[config.mk]
export PLATFORM = asap7
export DESIGN_NAME = tile_loop_controller
export DESIGN_NICKNAME = d
export VERILOG_FILES = /design/src/rtl/tile_loop_controller.sv
export SDC_FILE = /design/constraint.sdc
export NUM_CORES = 1
export LEC_CHECK = 0
export BUFFER_PORTS_ARGS = -buffer_cell BUFx4_ASAP7_75t_R
export CORE_MARGIN = 2
export CORE_UTILIZATION = 35
export CORNER = BC
export CTS_CLUSTER_SIZE = 30
export DETAILED_ROUTE_END_ITERATION = 10
export HOLD_SLACK_MARGIN = 3.0
export SLEW_MARGIN = 20
export SYNTH_ARGS = -nofsm -noshare
export SYNTH_HDL_FRONTEND = slang
export SYNTH_SLANG_ARGS = --single-unit
[constraint.sdc]
# times in ps, capacitances in fF
create_clock -name clk -period 365 [get_ports clk]
set_input_delay 36.5 -clock clk [delete_from_list [all_inputs] [get_ports clk]]
set_output_delay 36.5 -clock clk [all_outputs]
set_load 2 [all_outputs]
[src/rtl/tile_loop_controller.sv]
// Tile loop controller: walks the output-block grid of one input-depth slice,
// fetching one input tile per block and launching the PE array on it.
//
// Ports:
//   clk, reset_n        clock, async active-low reset
//   data_prepare_i      level start request; also gates DONE -> IDLE
//   block_width_i/height_i, data_id_i, size_type_i
//                       pass configuration, latched on start
//   fetch_req_o/gnt_i   tile fetch handshake; tile_x/y/id/size_o describe the tile
//   pe_start_o/done_i   PE launch pulse and completion
//   loop_finished_o     one-cycle pulse when the last block is done
//   busy_o              high whenever not IDLE
//   stall_cnt_o         stall cycle counter (build with TILE_PERF_CNT_EN),
//                       otherwise tied to 0
module tile_loop_controller #(
    parameter int BLK_W   = 8,
    parameter int ID_W    = 4,
    parameter int COORD_W = 11,
    parameter int CNT_W   = 16
) (
    input  logic               clk,
    input  logic               reset_n,
    input  logic               data_prepare_i,
    input  logic [BLK_W-1:0]   block_width_i,
    input  logic [BLK_W-1:0]   block_height_i,
    input  logic [ID_W-1:0]    data_id_i,
    input  logic               size_type_i,
    output logic               fetch_req_o,
    input  logic               fetch_gnt_i,
    output logic [COORD_W-1:0] tile_x_o,
    output logic [COORD_W-1:0] tile_y_o,
    output logic [ID_W-1:0]    tile_id_o,
    output logic [3:0]         tile_size_o,
    output logic               pe_start_o,
    input  logic               pe_done_i,
    output logic               loop_finished_o,
    output logic               busy_o,
    output logic [CNT_W-1:0]   stall_cnt_o
);

    typedef enum logic [2:0] {
        IDLE,
        LOAD,
        COMPUTE,
        NEXT,
        DONE
    } state_t;

    state_t             state;
    logic [BLK_W-1:0]   col;
    logic [BLK_W-1:0]   row;
    logic [BLK_W-1:0]   col_last;
    logic [BLK_W-1:0]   row_last;
    logic               small_q;

    logic               row_end;
    logic               last_blk;
    logic [BLK_W-1:0]   col_nx;
    logic [BLK_W-1:0]   row_nx;
    logic [COORD_W-1:0] stride;
    logic [COORD_W-1:0] x_nx;
    logic [COORD_W-1:0] y_nx;

    // Raster order, column fastest; next position precomputed so the
    // registered coordinates are valid in the first LOAD cycle.
    assign row_end  = (col == col_last);
    assign last_blk = row_end && (row == row_last);
    assign col_nx   = row_end ? '0 : col + 1'b1;
    assign row_nx   = row_end ? row + 1'b1 : row;
    assign stride   = small_q ? COORD_W'(4) : COORD_W'(6);
    assign x_nx     = COORD_W'(col_nx) * stride;
    assign y_nx     = COORD_W'(row_nx) * stride;

    always_ff @(posedge clk or negedge reset_n) begin
        if (!reset_n) begin
            state           <= IDLE;
            col             <= '0;
            row             <= '0;
            col_last        <= '0;
            row_last        <= '0;
            small_q         <= 1'b0;
            fetch_req_o     <= 1'b0;
            tile_x_o        <= '0;
            tile_y_o        <= '0;
            tile_id_o       <= '0;
            tile_size_o     <= '0;
            pe_start_o      <= 1'b0;
            loop_finished_o <= 1'b0;
            busy_o          <= 1'b0;
        end else begin
            unique case (state)
                IDLE: begin
                    if (data_prepare_i) begin
                        state       <= LOAD;
                        busy_o      <= 1'b1;
                        fetch_req_o <= 1'b1;
                        col         <= '0;
                        row         <= '0;
                        // A zero block count still means one block.
                        col_last    <= (block_width_i == '0) ?
                                       '0 : block_width_i - 1'b1;
                        row_last    <= (block_height_i == '0) ?
                                       '0 : block_height_i - 1'b1;
                        small_q     <= size_type_i;
                        tile_x_o    <= '0;
                        tile_y_o    <= '0;
                        tile_id_o   <= data_id_i;
                        tile_size_o <= size_type_i ? 4'd6 : 4'd8;
                    end
                end
                LOAD: begin
                    if (fetch_gnt_i) begin
                        state       <= COMPUTE;
                        fetch_req_o <= 1'b0;
                        pe_start_o  <= 1'b1;
                    end
                end
                COMPUTE: begin
                    pe_start_o <= 1'b0;
                    // done in the launch cycle belongs to the previous tile
                    if (pe_done_i && !pe_start_o) begin
                        state           <= NEXT;
                        loop_finished_o <= last_blk;
                    end
                end
                NEXT: begin
                    loop_finished_o <= 1'b0;
                    if (last_blk) begin
                        state <= DONE;
                    end else begin
                        state       <= LOAD;
                        fetch_req_o <= 1'b1;
                        col         <= col_nx;
                        row         <= row_nx;
                        tile_x_o    <= x_nx;
                        tile_y_o    <= y_nx;
                    end
                end
                DONE: begin
                    if (!data_prepare_i) begin
                        state  <= IDLE;
                        busy_o <= 1'b0;
                    end
                end
                default: begin
                    state <= IDLE;
                end
            endcase
        end
    end

`ifdef TILE_PERF_CNT_EN
    logic [CNT_W-1:0] stall_q;
    logic             stall_now;

    assign stall_now = ((state == LOAD) && !fetch_gnt_i) ||
                       ((state == COMPUTE) && !pe_start_o && !pe_done_i);

    always_ff @(posedge clk or negedge reset_n) begin
        if (!reset_n) begin
            stall_q <= '0;
        end else if ((state == IDLE) && data_prepare_i) begin
            stall_q <= '0;
        end else if (stall_now && (stall_q != '1)) begin
            stall_q <= stall_q + 1'b1;
        end
    end

    assign stall_cnt_o = stall_q;
`else
    assign stall_cnt_o = '0;
`endif

endmodule

[asap7_excerpts/config.mk]
# Excerpt of asap7/config.mk
# A value set with ?= is a default, which the design's own settings replace.
export DONT_USE_CELLS          = *x1p*_ASAP7* *xp*_ASAP7*
export DONT_USE_CELLS          += SDF* ICG*
export IO_PLACER_H             ?= M4
export IO_PLACER_V             ?= M5
export PLACE_DENSITY ?= 0.60
export MIN_ROUTING_LAYER       ?= M2
export MIN_CLK_ROUTING_LAYER   ?= M4
export MAX_ROUTING_LAYER       ?= M7
[asap7_excerpts/tech.lef]
# Excerpt of asap7/lef/asap7_tech_1x_201209.lef
LAYER M1
  TYPE ROUTING ;
  DIRECTION VERTICAL ;
  PITCH 0.036 ;
  WIDTH 0.018 ;
END M1
LAYER M2
  TYPE ROUTING ;
  DIRECTION HORIZONTAL ;
  WIDTH 0.018 ;
  PITCH 0.045 0.036 ;
END M2
LAYER M3
  TYPE ROUTING ;
  DIRECTION VERTICAL ;
  PITCH 0.036 ;
  WIDTH 0.018 ;
END M3
LAYER M4
  TYPE ROUTING ;
  DIRECTION HORIZONTAL ;
  PITCH 0.048 ;
  WIDTH 0.024 ;
END M4
LAYER M5
  TYPE ROUTING ;
  DIRECTION VERTICAL ;
  PITCH 0.048 ;
  WIDTH 0.024 ;
END M5
LAYER M6
  TYPE ROUTING ;
  DIRECTION HORIZONTAL ;
  PITCH 0.064 ;
  WIDTH 0.032 ;
END M6
LAYER M7
  TYPE ROUTING ;
  DIRECTION VERTICAL ;
  PITCH 0.064 ;
  WIDTH 0.032 ;
  TYPE ROUTING ;
  DIRECTION VERTICAL ;
END M7
# Excerpt of asap7/lef/asap7sc7p5t_28_R_1x_220121a.lef
SITE asap7sc7p5t
  CLASS CORE ;
  SIZE 0.054 BY 0.270 ;
END asap7sc7p5t
[asap7_excerpts/setRC.tcl]
# Excerpt of asap7/setRC.tcl
# kohm/um and fF/um, for estimates until the routed wires are extracted.
set_layer_rc -layer M2 -resistance 4.62311E-02 -capacitance 1.84542E-01
set_layer_rc -layer M3 -resistance 3.63251E-02 -capacitance 1.53955E-01
set_layer_rc -layer M4 -resistance 2.03083E-02 -capacitance 1.89434E-01
set_layer_rc -layer M5 -resistance 1.93005E-02 -capacitance 1.71593E-01
set_layer_rc -layer M6 -resistance 1.18619E-02 -capacitance 1.76146E-01
set_layer_rc -layer M7 -resistance 1.25311E-02 -capacitance 1.47030E-01
set_wire_rc -signal -resistance 3.23151E-02 -capacitance 1.73323E-01
set_wire_rc -clock -resistance 5.13971E-02 -capacitance 1.44549E-01
[asap7_excerpts/cells.lib]
/* Parts of the Liberty data used for synthesis and timing (excerpt, values as in the source).
   Cells: for some kinds of gate, the type with the most instances after synthesis of run 1. It also
   covers part of the worst setup path after synthesis of run 1. Some of that path's arcs have their
   delay table, with only the index points near the path's slews and loads. Where several tables fit
   an arc's edges, the slowest sets its delay; tables that set no delay on this path are left out.
   The other tables are samples, cut to their first index points. All files have the units and
   conditions of the first. Everything else is left out. */
/* asap7/lib/NLDM/asap7sc7p5t_AO_RVT_FF_nldm_211120.lib.gz */
library (asap7sc7p5t_AO_RVT_FF_nldm_211120) {
  delay_model : table_lookup;
  capacitive_load_unit (1,ff);
  leakage_power_unit : "1pW";
  time_unit : "1ps";
  voltage_unit : "1V";
  nom_temperature : 0;
  nom_voltage : 0.77;
  operating_conditions (PVT_0P77V_0C) {
    process : 1;
    temperature : 0;
    voltage : 0.77;
  }
  lu_table_template (delay_template_7x7_x1) {
    variable_1 : input_net_transition;
    variable_2 : total_output_net_capacitance;
  }
  cell (AO21x1_ASAP7_75t_R) {
    area : 0.08748;
    leakage_power () {
      value : 82.0151;
    }
    pin (Y) {
      direction : output;
      function : "(A1 * A2) + (B)";
      max_capacitance : 46.08;
    }
    pin (A1) {
      direction : input;
      capacitance : 0.620008;
    }
    pin (A2) {
      direction : input;
      capacitance : 0.634173;
    }
    pin (B) {
      direction : input;
      capacitance : 0.634463;
    }
  }
  cell (AOI211x1_ASAP7_75t_R) {
    area : 0.17496;
    pin (Y) {
      direction : output;
      function : "(!A1 * !B * !C) + (!A2 * !B * !C)";
      max_capacitance : 46.08;
      timing () {
        related_pin : "A2";
        timing_sense : negative_unate;
        timing_type : combinational;
        cell_rise (delay_template_7x7_x1) {
          index_1 ("5, 10, 20, 40");
          index_2 ("0.72, 1.44");
          values ( \
            "9.44511, 12.2701", \
            "10.3902, 13.2441", \
            "11.7207, 14.8588", \
            "13.521, 17.0448" \
          );
        }
      }
    }
    pin (A1) {
      direction : input;
      capacitance : 0.91577;
    }
    pin (A2) {
      direction : input;
      capacitance : 0.997;
    }
    pin (B) {
      direction : input;
      capacitance : 0.975073;
    }
    pin (C) {
      direction : input;
      capacitance : 1.05968;
    }
  }
}
/* asap7/lib/NLDM/asap7sc7p5t_INVBUF_RVT_FF_nldm_220122.lib.gz */
library (asap7sc7p5t_INVBUF_RVT_FF_nldm_211120) {
  cell (BUFx2_ASAP7_75t_R) {
    area : 0.0729;
    leakage_power () {
      value : 86.9786;
    }
    pin (Y) {
      direction : output;
      function : "A";
      max_capacitance : 92.16;
    }
    pin (A) {
      direction : input;
      capacitance : 0.577042;
    }
  }
  cell (INVx1_ASAP7_75t_R) {
    area : 0.04374;
    leakage_power () {
      value : 32.6162;
    }
    pin (Y) {
      direction : output;
      function : "!A";
      max_capacitance : 46.08;
    }
    pin (A) {
      direction : input;
      capacitance : 0.683716;
    }
  }
}
/* asap7/lib/NLDM/asap7sc7p5t_SIMPLE_RVT_FF_nldm_211120.lib.gz */
library (asap7sc7p5t_SIMPLE_RVT_FF_nldm_250407) {
  lu_table_template (delay_template_7x7) {
    variable_1 : input_net_transition;
    variable_2 : total_output_net_capacitance;
  }
  cell (AND2x2_ASAP7_75t_R) {
    area : 0.08748;
    pin (Y) {
      direction : output;
      function : "(A * B)";
      max_capacitance : 92.16;
      timing () {
        related_pin : "B";
        timing_sense : positive_unate;
        timing_type : combinational;
        cell_fall (delay_template_7x7) {
          index_1 ("5, 10");
          index_2 ("1.44, 2.88");
          values ( \
            "13.9294, 16.1726", \
            "15.5715, 17.8149" \
          );
        }
      }
    }
    pin (A) {
      direction : input;
      capacitance : 0.565527;
    }
    pin (B) {
      direction : input;
      capacitance : 0.577011;
    }
  }
  cell (OR5x1_ASAP7_75t_R) {
    area : 0.11664;
    pin (Y) {
      direction : output;
      function : "(A) + (B) + (C) + (D) + (E)";
      max_capacitance : 46.08;
      timing () {
        related_pin : "E";
        timing_sense : positive_unate;
        timing_type : combinational;
        cell_fall (delay_template_7x7) {
          index_1 ("10, 20");
          index_2 ("0.72, 1.44");
          values ( \
            "32.3439, 35.5111", \
            "33.7983, 36.968" \
          );
        }
      }
    }
    pin (A) {
      direction : input;
      capacitance : 0.56734;
    }
    pin (B) {
      direction : input;
      capacitance : 0.522478;
    }
    pin (C) {
      direction : input;
      capacitance : 0.520474;
    }
    pin (D) {
      direction : input;
      capacitance : 0.52088;
    }
    pin (E) {
      direction : input;
      capacitance : 0.561649;
    }
  }
  cell (XOR2x1_ASAP7_75t_R) {
    area : 0.17496;
    pin (Y) {
      direction : output;
      function : "(A * !B) + (!A * B)";
      max_capacitance : 46.08;
      timing () {
        related_pin : "A";
        timing_sense : positive_unate;
        timing_type : combinational;
        when : "!B";
        cell_fall (delay_template_7x7) {
          index_1 ("5, 10, 20");
          index_2 ("0.72, 1.44, 2.88");
          values ( \
            "16.1267, 17.5596, 19.9396", \
            "17.2522, 18.6806, 21.0694", \
            "19.4802, 20.9008, 23.2876" \
          );
        }
      }
    }
    pin (A) {
      direction : input;
      capacitance : 1.70045;
    }
    pin (B) {
      direction : input;
      capacitance : 1.69692;
    }
  }
}
/* asap7/lib/NLDM/asap7sc7p5t_SEQ_RVT_FF_nldm_220123.lib */
library (asap7sc7p5t_SEQ_RVT_FF_nldm_220123) {
  lu_table_template (delay_template_7x7) {
    variable_1 : input_net_transition;
    variable_2 : total_output_net_capacitance;
  }
  power_lut_template (passive_power_template_7x1) {
    variable_1 : input_transition_time;
  }
  cell (DFFASRHQNx1_ASAP7_75t_R) {
    area : 0.37908;
    leakage_power () {
      value : 190.671;
    }
    pin (QN) {
      direction : output;
      function : "IQN";
      max_capacitance : 46.08;
      timing () {
        related_pin : "CLK";
        timing_sense : non_unate;
        timing_type : rising_edge;
        cell_fall (delay_template_7x7) {
          index_1 ("5, 10");
          index_2 ("0.72, 1.44");
          values ( \
            "36.5224, 40.4407", \
            "38.0546, 41.9779" \
          );
        }
      }
    }
    pin (CLK) {
      direction : input;
      capacitance : 0.503152;
      internal_power () {
        when : "(!D * !RESETN * !SETN * !QN)";
        rise_power (passive_power_template_7x1) {
          index_1 ("5, 10");
          values ( \
            "0.3345, 0.32966" \
          );
        }
      }
    }
    pin (D) {
      direction : input;
      capacitance : 0.623429;
    }
    pin (RESETN) {
      direction : input;
      capacitance : 0.802909;
    }
    pin (SETN) {
      direction : input;
      capacitance : 1.16446;
    }
    ff (IQN,IQNN) {
      clear : "!SETN";
      clocked_on : "CLK";
      next_state : "!D";
      preset : "!RESETN";
    }
  }
}
# --- Word-level counts from Yosys, hierarchy flattened ---
# Cells that the tools add are included.
totals:
  reg_bits: 70
  out_inout_bits: 50
  inputBits: 26
  elab_cells: 81
classes:
  muxes: 32
  n_addsub: 4
  n_reduce_logical: 18
  n_eq_ne: 11
  multipliers: 2
ops:
  columns: ["operator", "count"]
  rows:
  - ["$mux W8", 7]
  - ["$pmux W11 S2", 2]
  - ["$mux W11", 3]
  - ["$pmux W8 S2", 2]
  - ["$mul A8 B3 Y11", 2]
  - ["$add A8 B1 Y8 const B", 2]
  - ["$eq A8 B8 Y1", 2]
  - ["$logic_not A8 Y1", 2]
  - ["$sub A8 B1 Y8 const B", 2]
  - ["$mux W3", 5]
  - ["$pmux W3 S5", 1]
  - ["$ne A2 B2 Y1 const B", 5]
  - ["$reduce_and A4 Y1", 2]
  - ["$reduce_bool A2 Y1", 4]
  - ["$eq A3 B2 Y1 const B", 2]
  - ["$mux W1", 6]
  - ["$pmux W1 S2", 3]
  - ["$reduce_and A2 Y1", 3]
  - ["$reduce_and A3 Y1", 2]
  - ["$mux W4", 1]
  - ["$eq A3 B1 Y1 const B", 1]
  - ["$eq A3 B3 Y1 const B", 1]
  - ["$logic_not A3 Y1", 1]
  - ["$pmux W1 S3", 1]
  - ["4 further kinds", 5]

# --- Depth between registers and ports, before layout ---
# Gate-level depths: netlist of run 1.
logic_depth:
  word_depth: 5
  ltp_mapped: 11
  mapped_depth_nobuf: 8

# --- Least setup slack after synthesis of run 1 ---
# OpenSTA, ideal clock, no wires.
synth_path:
  kind: "register to register"
  from: "register col[0]"
  to: "register tile_y_o[9]"
  setup_time_ps: 15.3
  slack_ps: 83.1
  synth_period_minus_slack_ps: 281.9
  t_arrival_ps: 266.6
  path_stages_with_launch: 12
  path_cell_list: "DFFASRHQNx1 -> BUFx6f -> XOR2x1 -> OR4x1 -> BUFx6f -> OR3x1 -> OR5x1 -> OA211x2 -> BUFx4f -> AND2x2 -> AO32x1 -> AOI211x1"
synth_via:
  elab_chain_cells: 5
  word_cells_on_any_way: 8
  classes_between: "1 x mul; 2 x eq/ne; 3 x mux; 2 x reduce/logical"
synth_rtl:
  columns: ["item", "line", "rtl"]
  rows:
  - ["start, declared", "50", "logic [BLK_W-1:0] col;"]
  - ["start signal, assigned", "133", "col <= col_nx;"]
  - ["$eq A8 B8 Y1 *", "66", "assign row_end = (col == col_last);"]
  - ["$mux W8", "69", "assign row_nx = row_end ? row + 1'b1 : row;"]
  - ["$mul A8 B3 Y11", "72", "assign y_nx = COORD_W'(row_nx) * stride;"]
  - ["$mux W11", "128", "if (last_blk) begin"]
  - ["$pmux W11 S2", "91", "unique case (state)"]
  - ["end signal, assigned", "136", "tile_y_o <= y_nx;"]
  - ["end, declared", "31", "output logic [COORD_W-1:0] tile_y_o,"]
# Mark *: on every way between the ends. The rest lies on a longest branch, timed or not. The select of a mux whose other input is x is not followed.
# A chain may end at the register's enable or synchronous reset.

# --- Worst setup path in the final report of run 1 ---
layout_path:
  from: "register col[3]"
  to: "register tile_y_o[9]"
# The elaborated chain is that of the path after synthesis.

# --- Cells and area after synthesis of run 1, for the excerpt's cell types ---
synth_cell_usage:
  columns: ["cell", "count", "total_area_um2"]
  rows:
  - ["DFFASRHQNx1", 65, 24.640]
  - ["BUFx2", 60, 4.374]
  - ["INVx1", 59, 2.581]
  - ["AO21x1", 58, 5.074]
  - ["AND2x2", 32, 2.799]
  - ["AOI211x1", 7, 1.225]
  - ["OR5x1", 6, 0.700]
  - ["XOR2x1", 2, 0.350]
  - ["types not in the excerpt (36)", 338, 39.599]
  - ["all cells", 627, 81.342]

# --- Worst setup path after synthesis of run 1, arc by arc ---
# OpenSTA, ideal clock, no wires.
synth_path_start:
  kind: "register to register"
  launch_clock_arrival_ps: 0.0
synth_path_arcs:
  columns: ["cell", "arc", "edge_in_out", "input_slew_ps", "load_cap_fF", "cell_delay_ps", "t_out_ps"]
  rows:
  - ["DFFASRHQNx1", "CLK -> QN", "rise -> fall", 0.0, 1.33, 38.3, 38.3]
  - ["BUFx6f", "A -> Y", "fall -> fall", 18.3, 5.65, 17.5, 55.8]
  - ["XOR2x1", "A -> Y", "fall -> fall", 8.5, 0.63, 16.7, 72.5]
  - ["OR4x1", "D -> Y", "fall -> fall", 13.2, 1.33, 29.2, 101.7]
  - ["BUFx6f", "A -> Y", "fall -> fall", 13.1, 8.23, 17.1, 118.9]
  - ["OR3x1", "B -> Y", "fall -> fall", 10.5, 1.82, 24.1, 142.9]
  - ["OR5x1", "E -> Y", "fall -> fall", 14.3, 0.44, 31.7, 174.7]
  - ["OA211x2", "C -> Y", "fall -> fall", 10.0, 1.09, 28.0, 202.6]
  - ["BUFx4f", "A -> Y", "fall -> fall", 10.4, 4.63, 16.0, 218.6]
  - ["AND2x2", "B -> Y", "fall -> fall", 9.1, 0.44, 13.7, 232.3]
  - ["AO32x1", "B2 -> Y", "fall -> fall", 5.0, 1.62, 23.9, 256.2]
  - ["AOI211x1", "A2 -> Y", "fall -> rise", 13.0, 0.62, 10.4, 266.6]
synth_capture:
  t_arrival_ps: 266.6
  required_ps: 349.7
  slack_ps: 83.1

==> impl_results.md, run 1 <==
* Status: finished clean
* Clock Path Buffers at 2
* Internal power at 893.6 uW
* Final Max Slew Viols at 0
* Clock power frac at 14.9%
* DP Worst Slack at 52.90 ps
* Die ar. at 370.3 um^2
* Worst Setup EP: tile_y_o[9]
* CP required at 398 ps
* Reg2reg start: col[3]
* WL final at 1846 um
* Mapped Cells at 627
* Setup CP Type: flop to flop
* Io pins at 76
* Final nets at 758
* Area occupied by multi-input gates at 48.52 um^2
* Final setup TNS at 0 ps
* Placed wire-length estimate at 1379 um
* Max-cap viol count at 0
* CP delay by family, top: simple AND/OR/NAND/NOR gates
* Final setup violation count at 0
* FF-to-FF path depth at 8
* DR iter-0 viols at 221
* # H-tree levels at 3
* DRC viols at 0
* GP Congestion at 0.5640
* Largest net degree at the start of global routing at 66
* Vias in the first global route at 5,575
* Wire per inst at 2.179 um
* Row cnt at 55
* Measured slew at the worst slew-check pin at 159.2 ps
* Die H at 19.24 um
* R2R Path End: tile_y_o[9]
* Synth Flop Type: DFFASRHQNx1
* Total number of cells along the worst setup path at 8
* Critical path fanouts, max at 12
* Ys async rst share at 100.0%
* Sw Share at 40.71%
* Initial core utilization at 36.10%
* Worst relative slew slack at 50.26%
* CP startpoint kind: flop
* Net Switching at 613.7 uW
* Seq. cell area at 24.64 um^2
* Sink Count at 65
* Worst hold path class: primary input to asynchronous set/reset pin
* Core area at 225.3 um^2
* Clk root buf: BUFx4
* Die X at 19.24 um
* Filler instances at 1,111
* Vias post-DR at 6,151
* Number of register bits inferred by synthesis at 65
* Area grow syn2layout at 13.91%
* Via/cell ratio at 7.262
* Skew final at 3.126 ps
* Static leakage at 0.05242 uW
* Drt first pass iters at 4
* Fin worst setup slack at 46.13 ps
* Fin crit share at 87.36%
* Yosys warns at 1
* Critical Path, Cell by Cell: XOR2x2, OR4x1, OR3x1, OR5x1, OA211x2, AND2x2, AO32x1, AOI211x1
* RSZ-0062 raised after global routing: false
* # diodes at 0
* CP endpoint kind: flop
* Worst-path clk slew at 18 ps
* Post-Syn Area at 81.34 um^2
* Clock Latency Late Sink at 48 ps
* Share of cells above drive strength 1 at 32.97%
* CP peak stage delay at 71 ps
* Worst path buffer plus inverter count at 0
* First-pass GRT wire length at 2896 um
* Maximum VDD drop at 3765 uV
* Pwr/cell area at 16,270 nW/um^2
* Crit. Startpoint: col[3]
* Hold slack at 6.242 ps
* Synth unique cells at 44
* R2r setup slk at 46 ps
* Arrival time at the worst endpoint at 352 ps
* CTS Buf Count at 9
* Flop pwr share at 27.8%
* Placed cell count at 829
* Minimum clock period at 318.9 ps
* Seq/Total Area, Yosys at 30.29%
* Port bufs at 56
* Combinational share of power at 57.3%
* Fmax at 3136 MHz
* Final number of hold-violating endpoints at 0
* Slowest cell on the critical path: DFFASRHQNx1
* Final std cells w/o fill at 847
* Final ANT Viol Nets at 0
* Grt ovf at 0
* Total track usage at 5.984%
* Mapped Avg Cell Area at 0.1297 um^2
* TritonCTS clock tree: done
metal layers:
metal / wire length [um] / global-route usage [%] / vias to the layer above
M6: 0 / 0 / 0
M1: - / - / 2312
M2: 756 / 14.43 / 3440
M4: 175 / 2.011 / 51
M7: 0 / 0 / -
M5: 60 / 1.805 / 0
M3: 854 / 11.06 / 348
stage by stage:
step | cell area [um^2] | total power (uW) | util [%]
2_1_floorplan | 84.93 | 1139 | -
3_3_place_gp | 90.59 | 1282 | 40.20
3_5_place_dp | 90.59 | 1289 | 40.20
4_1_cts | 92.66 | 1515 | 41.12
5_1_grt | 92.66 | 1567 | 41.12
6_report | 92.66 | 1507 | 41.12
final cells by class:
| class | count | area share (%) |
|---|---|---|
| Clock buffer | 13 | 1.825 |
| Clock inverter | 3 | 0.2518 |
| Inverter | 59 | 2.785 |
| Multi-Input combinational cell | 432 | 52.37 |
| Sequential cell | 65 | 26.59 |
| Tap cell | 110 | 3.462 |
| Tie cell | 84 | 3.965 |
| Timing Repair Buffer | 81 | 8.749 |
flip-flops by register name (all words and copies together), names as in the netlist, 2 cells and up:
register	cells
col	8
col_last	8
tile_size_o	2
row	8
row_last	8
tile_y_o	10
tile_id_o	4
tile_x_o	10
state	3
cells in the final DEF (no fill, tap or decap), drive strengths merged, types with 9 or more instances in the layout:
cell and n:
TIELO 19, NOR2 9, BUF 94, NAND2 26
OAI21 25, OR3 46, OR4 10, DFFASRHQN 65
OA21 26, XNOR2 35, AND2 32, TIEHI 65
INV 62, AO32 10, XOR2 12, AND4 11
OA211 15, AND3 40, AOI21 10, AO21 58
synthesized netlist by cell type, types with 8 or more instances:
library cell	n	area (um^2)
XNOR2x2	35	5.613
OR2x2	8	0.6998
INVx1	59	2.581
NAND2x1	26	2.274
AO221x1	8	1.166
OR3x1	46	4.024
AO32x1	10	1.166
AND4x1	10	1.021
AND3x1	39	3.412
OR4x1	10	1.021
NOR2x1	9	0.7873
DFFASRHQNx1	65	24.64
OAI21x1	25	2.916
OA211x2	15	1.750
AO21x1	58	5.074
AND2x2	32	2.799
OA31x2	8	1.750
BUFx2	60	4.374
OA21x2	26	2.654
XOR2x2	10	1.604
AOI21x1	10	1.166
power groups by stage:
stage | sequential (uW) | clock [uW] | combinational (uW)
after global placement | 426 | 0 | 856
after floorplan | 402 | 0 | 737
final | 419 | 225 | 863
after global routing | 426 | 240 | 902
after detailed placement | 427 | 0 | 862
after CTS | 421 | 230 | 864
cells by family (layout without fill, tap and decap cells):
kind of cell	after synthesis	count (layout)	synth area share, %
AO/OA/AOI/OAI	190	190	28.05
XOR/XNOR	47	47	9.303
adder cells (fa/ha/maj)	1	1	0.1613
buffers and inverters	128	156	9.948
flip-flops	65	65	30.29
other	2	84	0.1075
AND/OR/NAND/NOR	194	194	22.14
how the worst min path moves through the flow:
stage,startpoint,endpoint,slack (ps),cells after the start
after floorplan,reset_n,busy_o,20,0
after global placement,busy_o,busy_o,38,1
after detailed placement,busy_o,busy_o,39,1
after CTS,data_prepare_i,busy_o,5,3
after global routing,data_prepare_i,busy_o,5,3
final,reset_n,tile_x_o[10],6,1
timing repair:
| action | in CTS | in global routing |
|---|---|---|
| resized for setup | 0 | 0 |
| endpoints found under the hold margin | 2 | 0 |
| setup buffers | 0 | 0 |
| hold buffers | 2 | 0 |
Power figures use the tool's default switching activity.
==> run 2: changes to the inputs <==
CELL_PAD_IN_SITES_DETAIL_PLACEMENT = 1   (was unset)
CELL_PAD_IN_SITES_GLOBAL_PLACEMENT = 1   (was unset)
PLACE_DENSITY_LB_ADDON = 0.1   (was unset)
==> run 2 against run 1 <==
Against the previous run:
- wire length up 9.4%
- maximum frequency up 2.3%
- die area unchanged
- non-clock buffer count unchanged
- critical path type unchanged
- largest cell class unchanged
==> impl_results.md, run 2 (synthesis results as in run 1) <==
* Slowest cell on the critical path: OR5x1
* Initial core utilization at 36.10%
* First-pass GRT wire length at 3139 um
* Fin crit share at 85.42%
* Final std cells w/o fill at 847
* Clock power frac at 14.3%
* Net Switching at 637.8 uW
* Drt first pass iters at 3
* Fmax at 3207 MHz
* # diodes at 0
* TritonCTS clock tree: done
* CP delay by family, top: simple AND/OR/NAND/NOR gates
* Clk root buf: BUFx4
* DRC viols at 0
* # H-tree levels at 3
* Detail Route M3 WL at 967 um
* Worst relative slew slack at 44.00%
* Measured slew at the worst slew-check pin at 179.2 ps
* CTS resizes at 0
* Crit path top cell by count: AO32x1
* CTS Buf Count at 9
* Row cnt at 55
* Die H at 19.24 um
* Crit. Startpoint: col[1]
* Core area at 225.3 um^2
* Clock Latency Late Sink at 48 ps
* Io pins at 76
* Combinational share of power at 57.9%
* Share of cells above drive strength 1 at 32.97%
* Critical Path, Cell by Cell: BUFx3, OR5x1, OR2x2, AO32x1, OA31x2, AND3x1, OA21x2, AO32x1, OR3x1
* Final ANT Viol Nets at 0
* Internal power at 857.9 uW
* Placed cell count at 828
* Area occupied by multi-input gates at 48.52 um^2
* Top layer in use: M5
* Final number of hold-violating endpoints at 0
* Arrival time at the worst endpoint at 356 ps
* Final setup TNS at 0 ps
* Minimum clock period at 311.8 ps
* Largest regs: tile_x_o: 10 flops, tile_y_o: 10 flops
* Worst-path clk slew at 21 ps
* Flop pwr share at 27.9%
* Critical path fanouts, max at 14
* Filler instances at 1,405
* M4 wire len at 141 um
* Sw Share at 42.64%
* M2 wire length at 859 um
* Skew final at 3.791 ps
* Reg2reg start: col[1]
* DR iter-0 viols at 174
* Seq. cell area at 24.64 um^2
* Most frequent cells in the layout: DFFASRHQNx1, TIEHIx1, BUFx4
* Worst path buffer plus inverter count at 1
* Placed wire-length estimate at 1467 um
* Die X at 19.24 um
* Max-cap viol count at 0
* Sink Count at 65
* Vias in the first global route at 5,717
* GP Congestion at 0.5554
* WL final at 2019 um
* Total track usage at 6.543%
* Worst Min Path Start: data_prepare_i
* CP required at 410 ps
* Area grow syn2layout at 14.02%
* Port bufs at 56
* CP startpoint kind: flop
* Largest net degree at the start of global routing at 66
* CP peak stage delay at 61 ps
* Static leakage at 0.05189 uW
* Final Max Slew Viols at 0
* Final setup violation count at 0
* Maximum VDD drop at 3489 uV
* Clock Path Buffers at 2
* Final nets at 758
* Via/cell ratio at 7.216
* Setup CP Type: flop to flop
* Worst hold path class: primary input to flop
* RSZ-0062 raised after global routing: false
* Vias post-DR at 6,112
* Wire per inst at 2.384 um
* Status: finished clean
* Die ar. at 370.3 um^2
* CP endpoint kind: flop
* Grt ovf at 0
* Pwr/cell area at 16,130 nW/um^2
## run 2: changes by cell type in the layout (fill, tap and decap cells not counted), sizes merged
cell,before,now
BUF,94,91
CKINVDC,0,2
INV,62,63
## run 2: final timing paths
path | end | slack [ps] | cells after the start
setup reg to reg | tile_x_o[9] | 53 | 9
setup / recovery | tile_x_o[9] | 53 | 9
min in group asynchronous | tile_y_o[10] | 10 | 2
max in group asynchronous | col[6] | 297 | 2
hold / removal | busy_o | 7 | 3
hold reg to reg | busy_o | 39 | 1
## run 2: stage by stage
stage	hold slack [ps]	cell area, um^2	total power, uW	util [%]	setup WS (ps)
floorplan	19.60	84.93	1139	-	83.07
global placement	37.87	90.38	1288	40.11	61.11
detailed placement	39.07	90.38	1295	40.11	58.64
CTS	5.370	92.67	1508	41.13	56.92
global route	4.315	92.74	1558	41.16	47.66
finish	7.405	92.74	1496	41.16	53.22
## run 2: cell type report
class | instances | share of cell area, %
multi-input cells | 432 | 52.32
flip-flops and latches | 65 | 26.57
repair buffers | 81 | 8.599
tie cells | 84 | 3.962
well taps | 110 | 3.459
inverters | 59 | 2.783
clock buffers | 10 | 1.242
clock inverters | 6 | 1.069
## run 2: timing repair
item / CTS / global route
hold endpoints to repair: 2 / 17
setup buffers: 0 / 0
hold buffers: 2 / 1
## run 2: tightest hold or removal path, delay by kind of cell
family	cells	cell delay, ps
compound gates	2	12
buf+inv	1	20
## run 2: layer usage
layer / vias up / GRT usage (%)
M1: 2313 / -
M2: 3519 / 15.87
M3: 240 / 12.65
M4: 40 / 1.725
M5: 0 / 1.610
M6: 0 / 0
M7: - / 0
## run 2: power groups by stage
stage | Sequential, uW | Combinational [uW] | Clock [uW]
CTS | 417 | 873 | 217
detailed placement | 424 | 871 | 0
finish | 417 | 866 | 213
global placement | 423 | 865 | 0
floorplan | 402 | 737 | 0
global route | 423 | 908 | 227
==> run 3: changes to the inputs <==
CORE_ASPECT_RATIO = 0.5   (was unset)
SKIP_LAST_GASP = 1   (was unset)
==> run 3 against run 2 <==
Against the previous run:
- cell count is 3.9% lower
- non-clock buffer count stayed put
- clock skew is 1.3 ps lower
- count of clock-buffer cells in the layout is 4 higher
- core utilization is 0.40 points lower
- clock power is 33% higher
- largest cell class unchanged
==> impl_results.md, run 3 (synthesis results as in run 1) <==
* Sink Count at 65
* Core area at 226.3 um^2
* Post CTS Setup Buffer Count at 0
* Placed wire-length estimate at 1507 um
* Clock Latency Late Sink at 43 ps
* Slowest cell on the critical path: OR5x1
* Max-cap viol count at 0
* CP required at 404 ps
* Clock Path Buffers at 2
* Largest net degree at the start of global routing at 66
* Fin crit share at 84.36%
* Cts hold-fix bufs at 0
* Final Max Slew Viols at 0
* DR iter-0 viols at 206
* DRC viols at 0
* Status: finished clean
* Final nets at 758
* CTS resizes at 0
* Detail Route M3 WL at 965 um
* M2 wire length at 893 um
* Total track usage at 6.732%
* Area grow syn2layout at 13.41%
* RSZ-0062 raised after global routing: false
* Io pins at 76
* Worst path buffer plus inverter count at 1
* Vias post-DR at 6,191
* # H-tree levels at 3
* Die H at 14.78 um
* CTS Buf Count at 9
* Row cnt at 39
* Final setup violation count at 0
* Via/cell ratio at 7.606
* Fmax at 3248 MHz
* Die ar. at 377.8 um^2
* Clk root buf: BUFx8
* DP Worst Slack at 61.13 ps
* M4 wire len at 165 um
* Largest regs: tile_x_o: 10 flops, tile_y_o: 10 flops
* Fin worst setup slack at 57.09 ps
* Critical Path, Cell by Cell: BUFx3, OR5x1, OR2x2, AO32x1, OA31x2, AND3x1, OA21x2, AO32x1, OR3x1
* TritonCTS clock tree: done
* Drt first pass iters at 4
* Pwr/cell area at 17,120 nW/um^2
* Minimum clock period at 307.9 ps
* Grt ovf at 0
* Maximum VDD drop at 4643 uV
* Die X at 25.56 um
* WL final at 2088 um
* Critical path fanouts, max at 14
* Most frequent cells in the layout: DFFASRHQNx1, TIEHIx1, INVx1
* CP peak stage delay at 60 ps
* CP endpoint kind: flop
* Filler instances at 1,418
* GP Congestion at 0.5517
* Share of cells above drive strength 1 at 32.88%
* # diodes at 0
* Skew final at 2.506 ps
* Worst relative slew slack at 40.26%
* Measured slew at the worst slew-check pin at 191.2 ps
* Final setup TNS at 0 ps
* Static leakage at 0.05301 uW
* CP delay by family, top: simple AND/OR/NAND/NOR gates
* Worst-path clk slew at 11 ps
* Initial core utilization at 35.94%
* Port bufs at 56
* First-pass GRT wire length at 3181 um
* Vias in the first global route at 5,713
* Final number of hold-violating endpoints at 0
* Crit path top cell by count: AO32x1
* Area occupied by multi-input gates at 48.52 um^2
* CP startpoint kind: flop
* Arrival time at the worst endpoint at 347 ps
* Final ANT Viol Nets at 0
* Seq. cell area at 24.64 um^2
* Setup CP Type: flop to flop
* Wire per inst at 2.565 um
* Worst hold path class: primary input to flop
## run 3: through the flow
stage	std cells	util, %	hold WS, ps	instance area [um^2]	power, uW
2_1_floorplan	709	-	19.60	84.93	1139
3_3_place_gp	799	39.64	37.97	89.71	1303
3_5_place_dp	799	39.64	38.31	89.71	1304
4_1_cts	814	40.76	3.238	92.25	1593
5_1_grt	814	40.76	4.669	92.25	1643
6_report	814	40.76	7.020	92.25	1579
## run 3: layout make-up
class	instances	area share (%)
well taps	78	2.466
clock inverters	1	0.07903
inverters	59	2.798
clock buffers	14	2.671
flip-flops and latches	65	26.71
multi-input cells	432	52.60
tie cells	84	3.983
repair buffers	81	8.693
## run 3: routing by layer
metal	up-vias	GRT usage, %	share of wire, %
M2	3519	15.81	43
M6	0	0	0
M1	2311	-	-
M5	0	1.623	3.0
M7	-	0	0
M4	68	2.883	7.9
M3	293	12.58	46
## run 3: power breakdown
part / leakage [uW] / internal [uW] / total (uW) / switching, uW
Sequential: 0.00706 / 339 / 420 / 81.2
Combinational: 0.0437 / 432 / 876 / 444
Clock: 0.00222 / 177 / 283 / 106
## run 3: path summary, 6_finish.rpt
| check | start | to | slack, ps | cells past startpoint |
|---|---|---|---|---|
| min | block_height_i[0] | row_last[0] | 7 | 2 |
| max reg2reg | col[1] | tile_x_o[9] | 57 | 9 |
| min reg2reg | busy_o | busy_o | 39 | 1 |
| max | col[1] | tile_x_o[9] | 57 | 9 |
| min in group asynchronous | reset_n | tile_y_o[10] | 9 | 1 |
| max in group asynchronous | reset_n | col_last[6] | 297 | 1 |
